File: src/rtl/button_conditioner_pkg.sv
// Shared definitions for the button conditioner: repeat-FSM encoding and
// default timing constants for a 125 MHz clock.
package button_conditioner_pkg;

   typedef enum logic [1:0] {
      ST_IDLE   = 2'd0,
      ST_HOLD   = 2'd1,
      ST_REPEAT = 2'd2
   } rep_state_e;

   localparam int DEF_DEBOUNCE_CYCLES     = 1250000;
   localparam int DEF_REPEAT_DELAY_CYCLES = 62500000;
   localparam int DEF_REPEAT_RATE_CYCLES  = 12500000;

   function automatic int max_int(input int a, input int b);
      return (a > b) ? a : b;
   endfunction

endpackage

File: src/rtl/button_conditioner_if.sv
// Button bundle: raw levels in, debounced level and event pulses out.
interface button_if #(
   parameter int N_BUTTONS = 2
);
   // BUTTONS is asynchronous; BTN_PRESS/BTN_RELEASE are single-cycle strobes
   // with no back-pressure, valid only in the cycle they are high.
   logic [N_BUTTONS-1:0] BUTTONS;
   logic [N_BUTTONS-1:0] BTN_LEVEL;
   logic [N_BUTTONS-1:0] BTN_PRESS;
   logic [N_BUTTONS-1:0] BTN_RELEASE;

   modport master (output BUTTONS, input BTN_LEVEL, input BTN_PRESS, input BTN_RELEASE);
   modport slave  (input BUTTONS, output BTN_LEVEL, output BTN_PRESS, output BTN_RELEASE);
endinterface

File: src/rtl/button_conditioner_channel.sv
// One button channel: 2-flop synchronizer, debounce counter, press/release
// strobes and the auto-repeat FSM.
module button_channel
   import button_conditioner_pkg::*;
#(
   parameter int DEBOUNCE_CYCLES     = DEF_DEBOUNCE_CYCLES,
   parameter int REPEAT_EN           = 1,
   parameter int REPEAT_DELAY_CYCLES = DEF_REPEAT_DELAY_CYCLES,
   parameter int REPEAT_RATE_CYCLES  = DEF_REPEAT_RATE_CYCLES
) (
   input  logic       CLOCK,
   input  logic       RESET,
   input  logic       button_i,
   output logic       level_o,
   output logic       press_o,
   output logic       release_o,
   output rep_state_e state_o
);

   localparam int DB_W  = $clog2(DEBOUNCE_CYCLES + 1);
   localparam int TMR_W = $clog2(max_int(REPEAT_DELAY_CYCLES, REPEAT_RATE_CYCLES) + 1);
   localparam logic [DB_W-1:0]  DB_LAST    = DB_W'(DEBOUNCE_CYCLES - 1);
   localparam logic [TMR_W-1:0] DELAY_LAST = TMR_W'(REPEAT_DELAY_CYCLES - 1);
   localparam logic [TMR_W-1:0] RATE_LAST  = TMR_W'(REPEAT_RATE_CYCLES - 1);

   logic             sync1_q, sync2_q;
   logic [DB_W-1:0]  db_cnt_q, db_cnt_d;
   logic             level_q, level_d;
   logic             press_q, press_d;
   logic             release_q, release_d;
   logic [TMR_W-1:0] tmr_q, tmr_d;
   rep_state_e       state_q, state_d;
   logic             rise, fall, expire;

   always_comb begin
      db_cnt_d = '0;
      level_d  = level_q;
      if (sync2_q != level_q) begin
         if (db_cnt_q == DB_LAST) begin
            level_d = sync2_q;
         end else begin
            db_cnt_d = db_cnt_q + 1'b1;
         end
      end
   end

   assign rise = level_d & ~level_q;
   assign fall = ~level_d & level_q;

   always_comb begin
      state_d = state_q;
      tmr_d   = tmr_q;
      expire  = 1'b0;
      case (state_q)
         ST_IDLE: begin
            if (rise) begin
               state_d = ST_HOLD;
               tmr_d   = '0;
            end
         end
         ST_HOLD: begin
            // Without auto-repeat the channel parks here with a frozen timer.
            if (REPEAT_EN != 0) begin
               if (tmr_q == DELAY_LAST) begin
                  expire  = 1'b1;
                  state_d = ST_REPEAT;
                  tmr_d   = '0;
               end else begin
                  tmr_d = tmr_q + 1'b1;
               end
            end
         end
         ST_REPEAT: begin
            if (tmr_q == RATE_LAST) begin
               expire = 1'b1;
               tmr_d  = '0;
            end else begin
               tmr_d = tmr_q + 1'b1;
            end
         end
         default: begin
            state_d = ST_IDLE;
            tmr_d   = '0;
         end
      endcase
      if (fall) begin
         state_d = ST_IDLE;
         tmr_d   = '0;
      end
   end

   // A falling level suppresses a repeat strobe expiring on the same edge.
   assign press_d   = rise | (expire & ~fall);
   assign release_d = fall;

   always_ff @(posedge CLOCK or negedge RESET) begin
      if (!RESET) begin
         sync1_q   <= 1'b0;
         sync2_q   <= 1'b0;
         db_cnt_q  <= '0;
         level_q   <= 1'b0;
         press_q   <= 1'b0;
         release_q <= 1'b0;
         tmr_q     <= '0;
         state_q   <= ST_IDLE;
      end else begin
         sync1_q   <= button_i;
         sync2_q   <= sync1_q;
         db_cnt_q  <= db_cnt_d;
         level_q   <= level_d;
         press_q   <= press_d;
         release_q <= release_d;
         tmr_q     <= tmr_d;
         state_q   <= state_d;
      end
   end

   assign level_o   = level_q;
   assign press_o   = press_q;
   assign release_o = release_q;
   assign state_o   = state_q;

endmodule

File: src/rtl/button_conditioner.sv
// Multi-channel button conditioner: one independent button_channel per input
// bit; per-channel repeat-FSM state is exported for observation.
module button_conditioner
   import button_conditioner_pkg::*;
#(
   parameter int N_BUTTONS           = 2,
   parameter int DEBOUNCE_CYCLES     = DEF_DEBOUNCE_CYCLES,
   parameter int REPEAT_EN           = 1,
   parameter int REPEAT_DELAY_CYCLES = DEF_REPEAT_DELAY_CYCLES,
   parameter int REPEAT_RATE_CYCLES  = DEF_REPEAT_RATE_CYCLES
) (
   input  logic                   CLOCK,
   input  logic                   RESET,
   button_if.slave                bus,
   output logic [2*N_BUTTONS-1:0] dbg_state_o
);

   for (genvar g = 0; g < N_BUTTONS; g++) begin : g_ch
      rep_state_e ch_state;

      button_channel #(
         .DEBOUNCE_CYCLES    (DEBOUNCE_CYCLES),
         .REPEAT_EN          (REPEAT_EN),
         .REPEAT_DELAY_CYCLES(REPEAT_DELAY_CYCLES),
         .REPEAT_RATE_CYCLES (REPEAT_RATE_CYCLES)
      ) u_ch (
         .CLOCK    (CLOCK),
         .RESET    (RESET),
         .button_i (bus.BUTTONS[g]),
         .level_o  (bus.BTN_LEVEL[g]),
         .press_o  (bus.BTN_PRESS[g]),
         .release_o(bus.BTN_RELEASE[g]),
         .state_o  (ch_state)
      );

      assign dbg_state_o[2*g +: 2] = ch_state;
   end

endmodule

File: src/flat_wrapper.sv
// flat-port wrapper written by rule: the top's interface ports become plain ports
module button_conditioner_flat import button_conditioner_pkg::*;
#(
   parameter int N_BUTTONS           = 2,
   parameter int DEBOUNCE_CYCLES     = DEF_DEBOUNCE_CYCLES,
   parameter int REPEAT_EN           = 1,
   parameter int REPEAT_DELAY_CYCLES = DEF_REPEAT_DELAY_CYCLES,
   parameter int REPEAT_RATE_CYCLES  = DEF_REPEAT_RATE_CYCLES
)
  (CLOCK, RESET, dbg_state_o, bus_BUTTONS, bus_BTN_LEVEL, bus_BTN_PRESS, bus_BTN_RELEASE);
  button_if #(.N_BUTTONS(N_BUTTONS)) bus_i ();
  input  logic CLOCK;
  input  logic RESET;
  output logic [2*N_BUTTONS-1:0] dbg_state_o;
  input wire logic [$bits(bus_i.BUTTONS)-1:0] bus_BUTTONS;
  output wire logic [$bits(bus_i.BTN_LEVEL)-1:0] bus_BTN_LEVEL;
  output wire logic [$bits(bus_i.BTN_PRESS)-1:0] bus_BTN_PRESS;
  output wire logic [$bits(bus_i.BTN_RELEASE)-1:0] bus_BTN_RELEASE;
  assign bus_i.BUTTONS = bus_BUTTONS;
  assign bus_BTN_LEVEL = bus_i.BTN_LEVEL;
  assign bus_BTN_PRESS = bus_i.BTN_PRESS;
  assign bus_BTN_RELEASE = bus_i.BTN_RELEASE;
  button_conditioner #(.N_BUTTONS(N_BUTTONS), .DEBOUNCE_CYCLES(DEBOUNCE_CYCLES), .REPEAT_EN(REPEAT_EN), .REPEAT_DELAY_CYCLES(REPEAT_DELAY_CYCLES), .REPEAT_RATE_CYCLES(REPEAT_RATE_CYCLES)) u_core (.CLOCK(CLOCK), .RESET(RESET), .bus(bus_i), .dbg_state_o(dbg_state_o));
endmodule
File: config.mk
export PLATFORM = ihp-sg13g2
export DESIGN_NAME = button_conditioner_flat
export DESIGN_NICKNAME = d
export VERILOG_FILES = /design/src/rtl/button_conditioner_pkg.sv /design/src/rtl/button_conditioner_if.sv /design/src/rtl/button_conditioner_channel.sv /design/src/rtl/button_conditioner.sv /design/src/flat_wrapper.sv
export SDC_FILE = /design/constraint.sdc
export NUM_CORES = 1
export LEC_CHECK = 0
export BUFFER_PORTS_ARGS = -buffer_cell sg13g2_buf_1
export CAP_MARGIN = 20
export CORE_ASPECT_RATIO = 0.8
export CORE_MARGIN = 24
export CORE_UTILIZATION = 65
export DETAILED_ROUTE_END_ITERATION = 8
export PLACE_DENSITY = 0.86
export SLEW_MARGIN = 5
export SYNTH_ARGS = -nofsm -noshare
export SYNTH_HDL_FRONTEND = slang
export SYNTH_SLANG_ARGS = --single-unit
File: constraint.sdc
create_clock -name CLOCK -period 2.72 [get_ports CLOCK]
set_input_delay 0.544 -clock CLOCK [delete_from_list [all_inputs] [get_ports CLOCK]]
set_output_delay 0.544 -clock CLOCK [all_outputs]
set_load 0.01 [all_outputs]
Word level (Yosys, flattened, before mapping)
Index checks and enable logic that the tools add are counted.
{ "op_classes": {"shifts": 0, "muxes": 32, "n_mul": 0, "n_reduce_logical": 4, "div_mod_pow": 0, "eq_ne": 18, "n_addsub": 4, "bitwise_logic": 14, "magnitude_cmp": 0} }
{ "op_table": {"columns": ["op", "count"], "rows": [
  ["$mux W26", 8],
  ["$pmux W26 S3", 2],
  ["$mux W21", 4],
  ["$add A26 B1 Y26 const B", 2],
  ["$eq A26 B24 Y1 const B", 2],
  ["$eq A26 B26 Y1 const B", 2],
  ["$add A21 B1 Y21 const B", 2],
  ["$eq A21 B21 Y1 const B", 2],
  ["$mux W2", 6],
  ["$ne A3 B3 Y1 const B", 4],
  ["$pmux W2 S3", 2],
  ["$mux W1", 8],
  ["$and A1 B1 Y1", 6],
  ["$not A1 Y1", 6],
  ["$reduce_and A3 Y1", 2],
  ["$eq A2 B1 Y1 const B", 2],
  ["$eq A2 B2 Y1 const B", 2],
  ["$logic_not A2 Y1", 2],
  ["$ne A2 B2 Y1 const B", 2],
  ["$pmux W1 S2", 2],
  ["$ne A1 B1 Y1", 2],
  ["$or A1 B1 Y1", 2]
]} }
{ "word_totals": {"latch_bits": 0, "romBits": 0, "output_inout_bits": 10, "memories": 0, "wordCells": 88, "mem_bits_rw": 0, "register_bits": 108, "inputBits": 4} }

Longest topological paths before layout
Gate-level depths: netlist of run 1.
{ "logic_depth": {"word_depth": 8, "mapped_depth": 9, "mapped_depth_nobuf": 6} }

Hierarchy
A second synthesis of run 1 with hierarchy kept.
{ "unflattened": {"cells_unflattened": 650, "hier_area_um2": 10634.2} }
{ "modules_own_cells": {"columns": ["module", "instances", "cells_per_inst", "area_per_inst_um2", "seq_area_each_um2"], "rows": [
  ["button_channel (u_core.g_ch[0].u_ch)", 1, 339, 5426.9, 2645.4],
  ["button_channel (u_core.g_ch[1].u_ch)", 1, 311, 5207.3, 2645.4]
]} }

Worst setup path before layout of run 1
Ideal clock, no wire load.
{ "synth_path": {"kind": "register to register", "startpoint": "reg u_core.g_ch[0].u_ch.db_cnt_q[17]", "endpoint": "reg u_core.g_ch[0].u_ch.tmr_q[16]", "synth_period_minus_slack_ns": 1.429, "arrival_ns": 1.301, "setup_slack_ns": 1.291, "n_path_buf": 2, "t_required_ns": 2.592, "stages_incl_launch_ff": 9, "setup_time_ns": 0.128, "cell_sequence": "dfrbpq_1 > nand4_1 > or4_1 > buf_1 > or4_1 > a21o_1 > buf_1 > or3_1 > a21oi_1"} }
{ "synth_via": {"elab_chain_cells": 6, "elab_cells_between_ends": 8, "classes_between": "eq/ne (2); mux (3); bitwise (3)"} }
{ "synth_rtl": {"columns": ["element", "line", "text"], "rows": [
  ["start: declaration", "button_conditioner_channel.sv:27", "logic [DB_W-1:0] db_cnt_q, db_cnt_d;"],
  ["start signal: assignment", "button_conditioner_channel.sv:109", "db_cnt_q <= db_cnt_d;"],
  ["$eq A21 B21 Y1 *", "button_conditioner_channel.sv:39", "if (db_cnt_q == DB_LAST) begin"],
  ["$mux W1 *", "button_conditioner_channel.sv:39", null],
  ["$mux W1 *", "button_conditioner_channel.sv:38", "if (sync2_q != level_q) begin"],
  ["$not A1 Y1", "button_conditioner_channel.sv:48", "assign fall = ~level_d & level_q;"],
  ["$and A1 B1 Y1", "button_conditioner_channel.sv:48", null],
  ["$ne A3 B3 Y1 (no source line) / $mux W26 (equally long branches)", null, null],
  ["end signal: assignment", "button_conditioner_channel.sv:113", "tmr_q <= tmr_d;"],
  ["end: declaration", "button_conditioner_channel.sv:31", "logic [TMR_W-1:0] tmr_q, tmr_d;"]
]} }
Every way passes the cells marked *; elsewhere a longest branch is shown, timed or not.
A chain may end at the register's enable or synchronous reset.

Worst setup path in the final report of run 1
{ "layout_path": {"startpoint": "reg u_core.g_ch[1].u_ch.db_cnt_q[15]", "endpoint": "reg u_core.g_ch[1].u_ch.tmr_q[6]"} }
{ "layout_via": {"elab_chain_cells": 6, "elab_cells_between_ends": 8, "classes_between": "eq/ne (2); mux (3); bitwise (3)"} }
{ "layout_rtl": {"columns": ["element", "line"], "rows": [
  ["start: declaration", "button_conditioner_channel.sv:27"],
  ["start signal: assignment", "button_conditioner_channel.sv:109"],
  ["$eq A21 B21 Y1 *", "button_conditioner_channel.sv:39"],
  ["$mux W1 *", "button_conditioner_channel.sv:39"],
  ["$mux W1 *", "button_conditioner_channel.sv:38"],
  ["$not A1 Y1", "button_conditioner_channel.sv:48"],
  ["$and A1 B1 Y1", "button_conditioner_channel.sv:48"],
  ["$ne A3 B3 Y1 (no source line) / $mux W26 (equally long branches)", null],
  ["end signal: assignment", "button_conditioner_channel.sv:113"],
  ["end: declaration", "button_conditioner_channel.sv:31"]
]} }
Marks and branches as above.

==> results of run 1 <==
path summary, 6_finish.rpt:
| path | cells after the start | endpoint | start | slack [ns] |
|---|---|---|---|---|
| max in group asynchronous | 4 | u_core.g_ch[1].u_ch.tmr_q[18]$_DFFE_PN0P_ | RESET | 1.45 |
| hold / removal | 0 | u_core.g_ch[1].u_ch.sync2_q$_DFF_PN0_ | u_core.g_ch[1].u_ch.sync1_q$_DFF_PN0_ | 0.20 |
| hold reg to reg | 0 | u_core.g_ch[1].u_ch.sync2_q$_DFF_PN0_ | u_core.g_ch[1].u_ch.sync1_q$_DFF_PN0_ | 0.20 |
| setup / recovery | 7 | u_core.g_ch[1].u_ch.tmr_q[6]$_DFFE_PN0P_ | u_core.g_ch[1].u_ch.db_cnt_q[15]$_DFF_PN0_ | 0.82 |
| min in group asynchronous | 1 | u_core.g_ch[1].u_ch.db_cnt_q[18]$_DFF_PN0_ | RESET | 0.55 |
| setup reg to reg | 7 | u_core.g_ch[1].u_ch.tmr_q[6]$_DFFE_PN0P_ | u_core.g_ch[1].u_ch.db_cnt_q[15]$_DFF_PN0_ | 0.82 |
critical path: cells and delay by family, from the launching register on:
kind	cells	cell delay, ns
compound gates	2	0.34
buf+inv	1	0.19
flops	1	0.23
simple gates	4	1.00
cells in the mapped netlist, drive strengths merged:
cell type and instances:
dfrbpq 108, nor2 92, buf 48, o21ai 45
a21oi 41, nand3 39, nand2 36, xor2 30
xnor2 28, nand4 27, inv 23, nor4 20
and2 19, or3 19, nand2b 14, nor3 14
or4 10, a21o 8, and3 8, and4 8
or2 7, nor2b 4, a22oi 3, mux2 3
nand3b 3, a221oi 1
per-layer routing:
metal   part of all wire [%]  vias to the layer above  global-route usage [%]  routed length (µm)
Metal5                     0                        -                       0                   0
Metal4                   3.9                        0                   0.260                 670
Metal3                    42                      161                    11.7                7250
Metal2                    54                     2166                    20.1                9190
Metal1                     -                     2391                       -                   -
cells by family (layout without fill, tap and decap cells):
logic type	Yosys count	after routing	share of synthesized area (%)
AND/OR/NAND/NOR	320	320	28.5
buffers and inverters	71	93	4.65
AO/OA/AOI/OAI	98	98	8.82
flip-flops	108	108	49.7
multiplexers	3	3	0.511
XOR/XNOR	58	58	7.90
power breakdown:
part	internal (W)	total, W	switching, W
clock network	0.000884	0.00133	0.000441
logic	0.0000111	0.0000434	0.0000323
registers	0.00216	0.00216	0.00000548
sequential cells by signal, summed over array words and instances (netlist names):
name,flops
u_core.g_ch.u_ch.sync2_q,2
u_core.g_ch.u_ch.db_cnt_q,42
u_core.g_ch.u_ch.sync1_q,2
u_core.g_ch.u_ch.press_o,2
u_core.g_ch.u_ch.state_o,4
u_core.g_ch.u_ch.level_o,2
u_core.g_ch.u_ch.tmr_q,52
u_core.g_ch.u_ch.release_o,2
through the flow:
step	instances	instance area (µm²)
after floorplan	658	10700
after global placement	659	10600
after detailed placement	659	10600
after CTS	680	11400
after global routing	680	11400
final	680	11400
final cells by class:
type / count / area [µm²] / area share (%)
inverters: 23 / 125 / 1.10
multi-input cells: 479 / 4870 / 42.7
clock buffers: 17 / 749 / 6.57
repair buffers: 49 / 356 / 3.12
flip-flops and latches: 108 / 5290 / 46.4
clock inverters: 4 / 21.8 / 0.191
==> summary.md, run 1 <==
| Metric | Value |
|---|---|
| # nets final | 682 |
| Crit path arrival time | 2.05 ns |
| Final wirelength | 17100 µm |
| Register area share after synthesis | 49.7% |
| Final Power | 0.00353 W |
| Port-buffer cells | 13 |
| Initial Util | 68.0% |
| 1st-pass router iterations | 4 |
| Max-Cap Viols | 0 |
| Die area | 31100 µm² |
| Worst setup skew after layout | 0.00954 ns |
| Achievable frequency | 0.527 GHz |
| Synthesized cell area | 10700 µm² |
| Critical Path Sink Type | flop |
| Taps Inserted | 0 |
| GRT Overall Usage | 7.78% |
| Max rail drop VDD | 3490 µV |
| Hold Slack | 0.196 ns |
| Period utilization | 69.7% |
| Core area | 15700 µm² |
| Share of cells above drive strength 1 | 3.97% |
| H-tree levels | 4 |
| Slowest stage cell, crit path | nor4_2 |
| Setup WS post-layout | 0.823 ns |
| CTS tree | built |
| Setup crit start kind | flop |
| Endpoints failing hold | 0 |
| Worst-margin pin slew | 0.518 ns |
| Max-fanout violation count | 1 |
| Residual DRC count | 0 |
| Io pins | 14 |
| Initial antenna violation count | 0 |
| Cell taking the most area after synthesis | dfrbpq_1 |
| N_diodes | 0 |
| Cell area power density | 309 nW/µm² |
| Post-layout util | 72.8% |
| Type of the worst setup path | flop to flop |
| Synth warn | 1 |
| Commonest non-fill, non-tap cell in the layout | dfrbpq_1 |
| Clock Pin Slew Worst Setup and Hold Paths | 0.03 ns |
| Synth area leaders | dfrbpq_1 50%, nor2_1 6.2%, xor2_1 4.1% |
| Setup bufs post-CTS | 0 |
| Critical Path RT | 2.88 ns |
| Die width | 191 µm |
| Cts hold-fix bufs | 0 |
| Die Y | 163 µm |
| Wire length per cell | 25.2 µm |
| Period minus WS final | 1.90 ns |
| Clock root buffer | buf_8 |
| GRT overflow | 0 |
| Crit-path max FO | 8 |
| Area growth syn-to-layout | 7.10% |
| DRT iter0 DRCs | 373 |
| Outcome | complete, but fails checks |
| Vias in the first global route | 4626 |
| Gate Count Post-Synth | 658 |
| Antenna viol nets, final | 0 |
| Cts bufs inserted | 17 |
| Hold WC Path Type | flop to flop |
| Rows | 29 |
| RSZ-0062 raised after global routing | no |
| Yosys cell types | 33 |
| Yosys top cell area share | 49.7% |
| Endpoints failing setup | 0 |
| Max-slew violation count | 0 |
| Worst-Skew Late Latency | 0.30 ns |
| Failing checks | max-fanout violations |
| Filler cell count | 658 |
| Setup TNS | 0 ns |
| Post-DP HPWL | 12800 µm |
| Via count | 4718 |
| Via density | 6.94 |
| Most frequent cells in the layout | 108 x dfrbpq_1, 91 x nor2_1, 49 x buf_1 |
| CP most frequent cell | nor4_2 |
| Clock buffer depth | 2 |
| Largest net degree at the start of global routing | 17 |
| Leak Pwr | 337 nW |
| Yosys reg bits | 108 |
| Syn Area/Cell | 16.2 µm² |
| CP Cell Sequence | nor4_2 > nand4_1 > nor4_2 > o21ai_1 > buf_1 > or3_1 > a21oi_1 |
| Rel. slew slack | 79.3% |
| Place WS | 0.860 ns |
| Post-CTS sizing | 0 |
| Syn Nets | 662 |
| First-pass GRT wire length | 28900 µm |
| GPL Wtd Cong | 0.461 |
| Max incr delay on CP | 0.35 ns |
| Clock tree sinks | 108 |
(Power assumes the default switching activity.)
==> run 2: changes to the inputs <==
Settings changed: ABC_AREA from default to 1, CORE_UTILIZATION 65 to 55, PLACE_DENSITY 0.86 to 0.78.
Clock period 2.72 ns to 1.5 ns, I/O delays scaled along.
==> run 2 against run 1 <==
The run ends with max-fanout violations, negative setup slack unresolved. Register-to-register slack got worse by 1.2 ns. Clock skew is 0.0016 ns lower. Synthesized cell count increased by 1.7%. Critical endpoint is now u_core.g_ch[0].u_ch.tmr_q[24]$_DFFE_PN0P_. Routed wire length increased by 38%. Sequential power is 81% higher. Clock-buffer cell count rose by 11. Die area increased by 6.5%. Sequential share of layout area is 6.9 points lower.
==> summary.md, run 2 <==
| Metric | Value |
|---|---|
| Clock tree sinks | 108 (unchanged) |
| Slowest stage cell, crit path | nand4_1 |
| Wire length per cell | 25.1 µm (-0.37%) |
| Endpoints failing hold | 0 (unchanged) |
| Gate Count Post-Synth | 669 (+1.7%) |
| Antenna viol nets, final | 0 (unchanged) |
| Most frequent cells in the layout | 209 x buf_1, 100 x dfrbpq_1, 86 x nor2_1 |
| Io pins | 14 (unchanged) |
| Die area | 33100 µm² (+6.5%) |
| Max incr delay on CP | 0.27 ns (-0.08 ns) |
| Max rail drop VDD | 12400 µV (+260%) |
| Largest net degree at the start of global routing | 17 (unchanged) |
| Filler cell count | 596 (-9.4%) |
| Yosys reg bits | 108 (unchanged) |
| Max-slew violation count | 0 (unchanged) |
| Type of the worst setup path | flop to flop |
| Post-layout util | 79.4% (+6.6 points) |
| CTS tree | built |
| Die Y | 168 µm (+3.1%) |
| Endpoints failing setup | 57 (+57) |
| Taps Inserted | 0 (unchanged) |
| Logic pwr share | 1.4% (+0.2 points) |
| Final wirelength | 23600 µm (+38%) |
| N_diodes | 0 (unchanged) |
| Worst setup skew after layout | 0.00798 ns (-0.00156 ns) |
| Share of cells above drive strength 1 | 27.0% (+23 points) |
| Clock network power share | 39.1% (+1.6 points) |
| DRT iter0 DRCs | 618 (+66%) |
| Mux cell area share after synthesis | 0% (-0.51 points) |
| Clock root buffer | buf_8 |
| Area growth syn-to-layout | 36.7% |
| GRT overflow | 0 (unchanged) |
| Synthesized cell area | 9830 µm² (-7.7%) |
| Yosys cell types | 24 (-27%) |
| Hold WC Path Type | input port to flop |
| Critical Path RT | 1.68 ns (-1.20 ns) |
| Max-Cap Viols | 0 (unchanged) |
| Commonest non-fill, non-tap cell in the layout | buf_1 |
| Port-buffer cells | 13 (unchanged) |
| Rel. slew slack | 88.1% (+8.7 points) |
| Setup WS post-layout | -0.371 ns (-1.19 ns) |
| Clock Pin Slew Worst Setup and Hold Paths | 0.03 ns (about the same) |
| GRT Overall Usage | 8.64% (+0.86 points) |
| Cell area power density | 489 nW/µm² (+58%) |
| GPL Wtd Cong | 0.475 (+3.2%) |
| Via density | 6.21 (-11%) |
| Syn Nets | 673 (+1.7%) |
| Die width | 197 µm (+3.3%) |
| Vias in the first global route | 5494 (+19%) |
| Cts bufs inserted | 17 (unchanged) |
| Achievable frequency | 0.534 GHz (+1.4%) |
| Crit-path max FO | 3 (-5) |
| First-pass GRT wire length | 34000 µm (+18%) |
| Area fraction in compound gates after synthesis | 3.21% (-5.6 points) |
| Initial Util | 58.1% (-9.9 points) |
| Sequential fraction of design power | 59.5% (-1.7 points) |
| Worst-Skew Late Latency | 0.31 ns (about the same) |
| Outcome | complete, but fails checks |
| Yosys top cell area share | 53.8% (+4.2 points) |
| # nets final | 933 (+37%) |
| Main synth FF type | dfrbpq_1 |
| Period utilization | 125% (+55 points) |
| Leak Pwr | 331 nW (-1.7%) |
| Rows | 30 (+3.4%) |
| Setup TNS | -7.64 ns (-7.64 ns) |
| Crit path arrival time | 2.05 ns (about the same) |
| RSZ-0062 raised after global routing | yes |
| Reg with most FFs | u_core.g_ch.u_ch.tmr_q |
| Commonest cells post-synth | 135 x nor2_1, 108 x dfrbpq_1, 106 x inv_1, 79 x nand2_1, 77 x nor3_1 |
| Syn Area/Cell | 14.7 µm² (-9.2%) |
| Cell taking the most area after synthesis | dfrbpq_1 |
| Switching share of power | 14.5% (+0.90 points) |
| Max FFs per register | 52 (unchanged) |
| NetSw | 0.000952 W (+99%) |
| Setup crit start kind | flop |
| Register area share after synthesis | 53.8% (+4.2 points) |
| Main combinational cell family by area after synthesis | simple AND/OR/NAND/NOR gates |
| Post-DP HPWL | 13300 µm (+3.7%) |
| CP Cell Sequence | nand3_1 > nor2b_1 > nand4_1 > nor2_2 > inv_2 > buf_2 > nor2_2 > nor2b_2 > nand2_2 > nor2_2 > nand2_2 > nor3_2 > buf_1 > nor3_1 |
| Area share of and/or/nand/nor cells after synthesis | 33.9% (+5.5 points) |
| Cts hold-fix bufs | 0 (unchanged) |
| Period minus WS final | 1.87 ns (-0.0256 ns) |
| Synth area leaders | dfrbpq_1 54%, nor2_1 10%, nor3_1 7.1% |
| H-tree levels | 4 (unchanged) |
| Initial antenna violation count | 0 (unchanged) |
| Xor/xnor share of the synthesized area | 2.07% (-5.8 points) |
| P_int | 0.00562 W (+84%) |
| Via count | 5846 (+24%) |
| Critical Path Sink Type | flop |
| Place WS | -0.137 ns (-0.997 ns) |
| Failing checks | max-fanout violations, negative setup slack |
| Max-fanout violation count | 1 (unchanged) |
| Core area | 16900 µm² (+8.0%) |
| Residual DRC count | 0 (unchanged) |
| CP most frequent cell | nor2_2 |
| Synth warn | 1 (unchanged) |
| Worst-margin pin slew | 0.299 ns (-0.219 ns) |
| Clock buffer depth | 2 (unchanged) |
| 1st-pass router iterations | 5 (+1) |
| Most common cell in the netlist | nor2_1 |
-- run 2: changes by cell type after synthesis, sizes merged, moves of 30 or more --
cell	previous run	this run
o21ai	45	15
a21oi	41	11
buf	48	14
nor3	14	85
nor2	92	135
inv	23	106
nand2	36	81
-- run 2: cell families after synthesis --
logic type,after synthesis
simple gates,395
buf+inv,120
flops,108
compound gates,32
xor+xnor,14
-- run 2: per-layer routing --
metal | wire, µm | up-vias | global-route usage (%)
Metal5 | 78 | - | 0
Metal3 | 8930 | 412 | 12.4
Metal4 | 2780 | 11 | 0.771
Metal1 | - | 2782 | -
Metal2 | 11800 | 2641 | 22.5
-- run 2: power groups by stage --
stage	clock network, W	registers [W]	logic (W)
global placement	0	0.00395	0.0000849
global route	0.00271	0.00391	0.000103
floorplan	0	0.00395	0.0000192
detailed placement	0	0.00395	0.0000887
finish	0.00257	0.00392	0.0000923
CTS	0.00257	0.00391	0.0000900
-- run 2: layout make-up --
cell class	count	area (µm²)	area share (%)
clock buffers	28	829	6.17
repair buffers	255	2120	15.8
clock inverters	4	21.8	0.162
inverters	106	646	4.81
multi-input cells	441	4510	33.6
flip-flops and latches	108	5310	39.5
-- run 2: worst max-delay path: cells and delay by family (launching register included) --
family | cells | cell delay (ns)
flops | 1 | 0.18
buf+inv | 3 | 0.26
simple gates | 11 | 1.32
-- run 2: repair_timing --
item,in CTS,in global routing
resized for setup,69,147
endpoints found under the setup margin,58,76
setup buffers,81,55
pin swaps,31,69
hold endpoints to repair,0,0
-- run 2: stage by stage --
step | instances | hold WS [ns] | cell area (µm²) | total power (W)
global placement | 823 | 0.186 | 11000 | 0.00404
global route | 942 | 0.0499 | 13400 | 0.00673
CTS | 935 | 0.0633 | 12700 | 0.00658
floorplan | 669 | 0.184 | 9870 | 0.00397
detailed placement | 823 | 0.186 | 11000 | 0.00404
finish | 942 | 0.0811 | 13400 | 0.00658
-- run 2: path summary, 6_finish.rpt --
kind                                                                from                                    endpoint  slack (ns)  cells after the start
worst max-delay path            u_core.g_ch[0].u_ch.tmr_q[1]$_DFFE_PN0P_   u_core.g_ch[0].u_ch.tmr_q[24]$_DFFE_PN0P_       -0.37                     14
worst min-delay path                                      bus_BUTTONS[1]       u_core.g_ch[1].u_ch.sync1_q$_DFF_PN0_        0.08                      1
min in group asynchronous                                          RESET  u_core.g_ch[1].u_ch.db_cnt_q[14]$_DFF_PN0_        0.30                      1
max in group asynchronous                                          RESET   u_core.g_ch[0].u_ch.tmr_q[23]$_DFFE_PN0P_        0.78                      3
worst max register to register  u_core.g_ch[0].u_ch.tmr_q[1]$_DFFE_PN0P_   u_core.g_ch[0].u_ch.tmr_q[24]$_DFFE_PN0P_       -0.37                     14
worst min register to register     u_core.g_ch[1].u_ch.sync1_q$_DFF_PN0_       u_core.g_ch[1].u_ch.sync2_q$_DFF_PN0_        0.19                      0
==> run 3: changes to the inputs <==
Settings changed: CELL_PAD_IN_SITES_DETAIL_PLACEMENT from default to 1, CELL_PAD_IN_SITES_GLOBAL_PLACEMENT from default to 2, CORE_MARGIN 24 to 30, CORE_UTILIZATION 55 to 37, PLACE_DENSITY 0.78 to default, PLACE_DENSITY_LB_ADDON from default to 0.1, REMOVE_ABC_BUFFERS from default to 1.
==> run 3 against run 2 <==
The flow still finishes with violations (max-fanout violations, negative setup slack). Non-clock buffer count rose by 25. Combinational power fell by 0.5%. Via count fell by 8.7%. Worst hold slack got worse by 0.0039 ns. Clock power fell by 4%. Clock-buffer cell count fell by 11. Clock skew barely moved. Global-route usage fell by 2.5 points. Highest routed layer is now Metal4.
==> summary.md, run 3 (synthesis gave the netlist of run 2 again) <==
| Metric | Value |
|---|---|
| Wire length per cell | 24.0 µm (-4.4%) |
| Largest net degree at the start of global routing | 17 (unchanged) |
| Crit path arrival time | 1.90 ns (-0.15 ns) |
| Max-Cap Viols | 0 (unchanged) |
| First-pass GRT wire length | 36000 µm (+5.8%) |
| Die width | 242 µm (+23%) |
| Worst-margin pin slew | 0.340 ns (+0.0407 ns) |
| Residual DRC count | 0 (unchanged) |
| Share of cells above drive strength 1 | 27.3% (+0.34 points) |
| Worst-Skew Late Latency | 0.31 ns (about the same) |
| Die area | 49900 µm² (+51%) |
| Sequential fraction of design power | 60.6% (+1.1 points) |
| Hold WC Path Type | input port to flop |
| Metal2 Track Usage GR | 15.7% (-6.9 points) |
| Hold Slack | 0.0772 ns (-0.00391 ns) |
| Crit-path max FO | 8 (+5) |
| Setup TNS | -5.54 ns (+2.11 ns) |
| Logic pwr share | 1.4% (about the same) |
| Core area | 26100 µm² (+54%) |
| Endpoints failing setup | 47 (-18%) |
| Antenna viol nets, final | 0 (unchanged) |
| N_diodes | 0 (unchanged) |
| Critical Path Sink Type | flop |
| Period minus WS final | 1.71 ns (-0.162 ns) |
| Clock network power share | 38.0% (-1.1 points) |
| Taps Inserted | 0 (unchanged) |
| Routing usage on Metal3 | 9.37% (-3.1 points) |
| Cts bufs inserted | 17 (unchanged) |
| Max FFs per register | 52 (unchanged) |
| Max-fanout violation count | 1 (unchanged) |
| 1st-pass router iterations | 4 (-1) |
| Final instance area | 13700 µm² (+1.9%) |
| Clock root buffer | buf_8 |
| # nets final | 958 (+2.7%) |
| Final wirelength | 22900 µm (-3.0%) |
| GPL Wtd Cong | 0.485 (+2.0%) |
| Cts hold-fix bufs | 0 (unchanged) |
| NetSw | 0.000921 W (-3.2%) |
| Commonest non-fill, non-tap cell in the layout | buf_1 |
| Max-slew violation count | 0 (unchanged) |
| Clock buffer depth | 2 (unchanged) |
| Clock tree sinks | 108 (unchanged) |
| H-tree levels | 4 (unchanged) |
| GRT overflow | 0 (unchanged) |
| Switching share of power | 14.3% (-0.22 points) |
| Rows | 38 (+27%) |
| CTS tree | built |
| Max rail drop VDD | 10100 µV (-19%) |
| Failing checks | max-fanout violations, negative setup slack |
| Type of the worst setup path | flop to flop |
| Place WS | -0.206 ns (-0.0692 ns) |
| Post-DP HPWL | 16200 µm (+22%) |
| Clock Pin Slew Worst Setup and Hold Paths | 0.03 ns (about the same) |
| P_int | 0.00554 W (-1.5%) |
| Port-buffer cells | 13 (unchanged) |
| Initial antenna violation count | 0 (unchanged) |
| Endpoints failing hold | 0 (unchanged) |
| Metal4 GRT Util | 0.0962% (-0.67 points) |
| GR peak layer | Metal2 |
| Critical Path RT | 1.69 ns (about the same) |
| Vias in the first global route | 5721 (+4.1%) |
| Most frequent cells in the layout | 220 x buf_1, 103 x dfrbpq_1, 92 x nor2_1 |
| Achievable frequency | 0.585 GHz (+9.5%) |
| Die Y | 206 µm (+23%) |
| Leak Pwr | 756 nW (+130%) |
| Setup WS post-layout | -0.209 ns (+0.162 ns) |
| RSZ-0062 raised after global routing | yes |
| GRT Overall Usage | 6.12% (-2.5 points) |
| Io pins | 14 (unchanged) |
| Reg with most FFs | u_core.g_ch.u_ch.tmr_q |
| Worst setup skew after layout | 0.00787 ns (-0.000104 ns) |
| Via density | 5.58 (-10%) |
| Rel. slew slack | 86.5% (-1.6 points) |
| DRT iter0 DRCs | 152 (-75%) |
| Setup crit start kind | flop |
| Via count | 5337 (-8.7%) |
| Outcome | complete, but fails checks |
| Post-DP Area | 11300 µm² (+2.1%) |
| Area growth syn-to-layout | 39.3% |
| Cell area power density | 472 nW/µm² (-3.5%) |
| Period utilization | 114% (-11 points) |
| Initial Util | 37.6% (-20 points) |
[run 3: per-layer routing]
layer / routed length, µm / vias up
Metal4: 298 / 0
Metal2: 13300 / 2453
Metal5: 0 / -
Metal1: - / 2818
Metal3: 9330 / 66
[run 3: worst max-delay path, cell delays in order (launching register included)]
cell and delay, ns:
dfrbpq_2 0.19, nand2_2 0.06, nor3_2 0.14, buf_2 0.12, inv_2 0.03, nor3_2 0.07
and2_1 0.11, nand3_1 0.14, buf_1 0.11, buf_2 0.08, nand2_2 0.04, buf_2 0.08
nand3_1 0.09, nor2_1 0.07, buf_2 0.11, buf_8 0.10, nor3_2 0.04
[run 3: repair_timing]
action	4_1_cts	5_1_grt
pin swaps	34	48
gates resized for setup	115	123
setup buffers	63	36
setup endpoints to repair	59	72
[run 3: final cells by class]
| class | instances | area (µm²) |
|---|---|---|
| Clock buffer | 17 | 749 |
| Inverter | 106 | 650 |
| Clock inverter | 4 | 21.8 |
| Timing Repair Buffer | 280 | 2390 |
| Sequential cell | 108 | 5300 |
| Multi-Input combinational cell | 441 | 4580 |
| Fill cell | 1816 | 12400 |
[run 3: path summary, 6_finish.rpt]
kind	startpoint	endpoint	slack [ns]	cells after the start
max	u_core.g_ch[0].u_ch.db_cnt_q[0]$_DFF_PN0_	u_core.g_ch[0].u_ch.tmr_q[9]$_DFFE_PN0P_	-0.21	16
min	bus_BUTTONS[0]	u_core.g_ch[0].u_ch.sync1_q$_DFF_PN0_	0.08	1
max reg2reg	u_core.g_ch[0].u_ch.db_cnt_q[0]$_DFF_PN0_	u_core.g_ch[0].u_ch.tmr_q[9]$_DFFE_PN0P_	-0.21	16
min reg2reg	u_core.g_ch[1].u_ch.sync1_q$_DFF_PN0_	u_core.g_ch[1].u_ch.sync2_q$_DFF_PN0_	0.19	0
max in group asynchronous	RESET	u_core.g_ch[0].u_ch.db_cnt_q[3]$_DFF_PN0_	0.78	3
min in group asynchronous	RESET	u_core.g_ch[0].u_ch.tmr_q[5]$_DFFE_PN0P_	0.33	2
[run 3: metrics by stage]
step	power, W	std cells	util (%)
floorplan	0.00397	655	-
global placement	0.00404	855	43.1
detailed placement	0.00404	855	43.1
CTS	0.00651	937	49.7
global route	0.00662	956	52.4
finish	0.00646	956	52.4
[run 3: power by group through the flow]
| stage | clock network [W] | registers [W] | logic, W |
|---|---|---|---|
| detailed placement | 0 | 0.00395 | 0.0000927 |
| CTS | 0.00250 | 0.00391 | 0.0000937 |
| floorplan | 0 | 0.00395 | 0.0000178 |
| global placement | 0 | 0.00395 | 0.0000894 |
| global route | 0.00260 | 0.00391 | 0.000105 |
| finish | 0.00246 | 0.00392 | 0.0000918 |
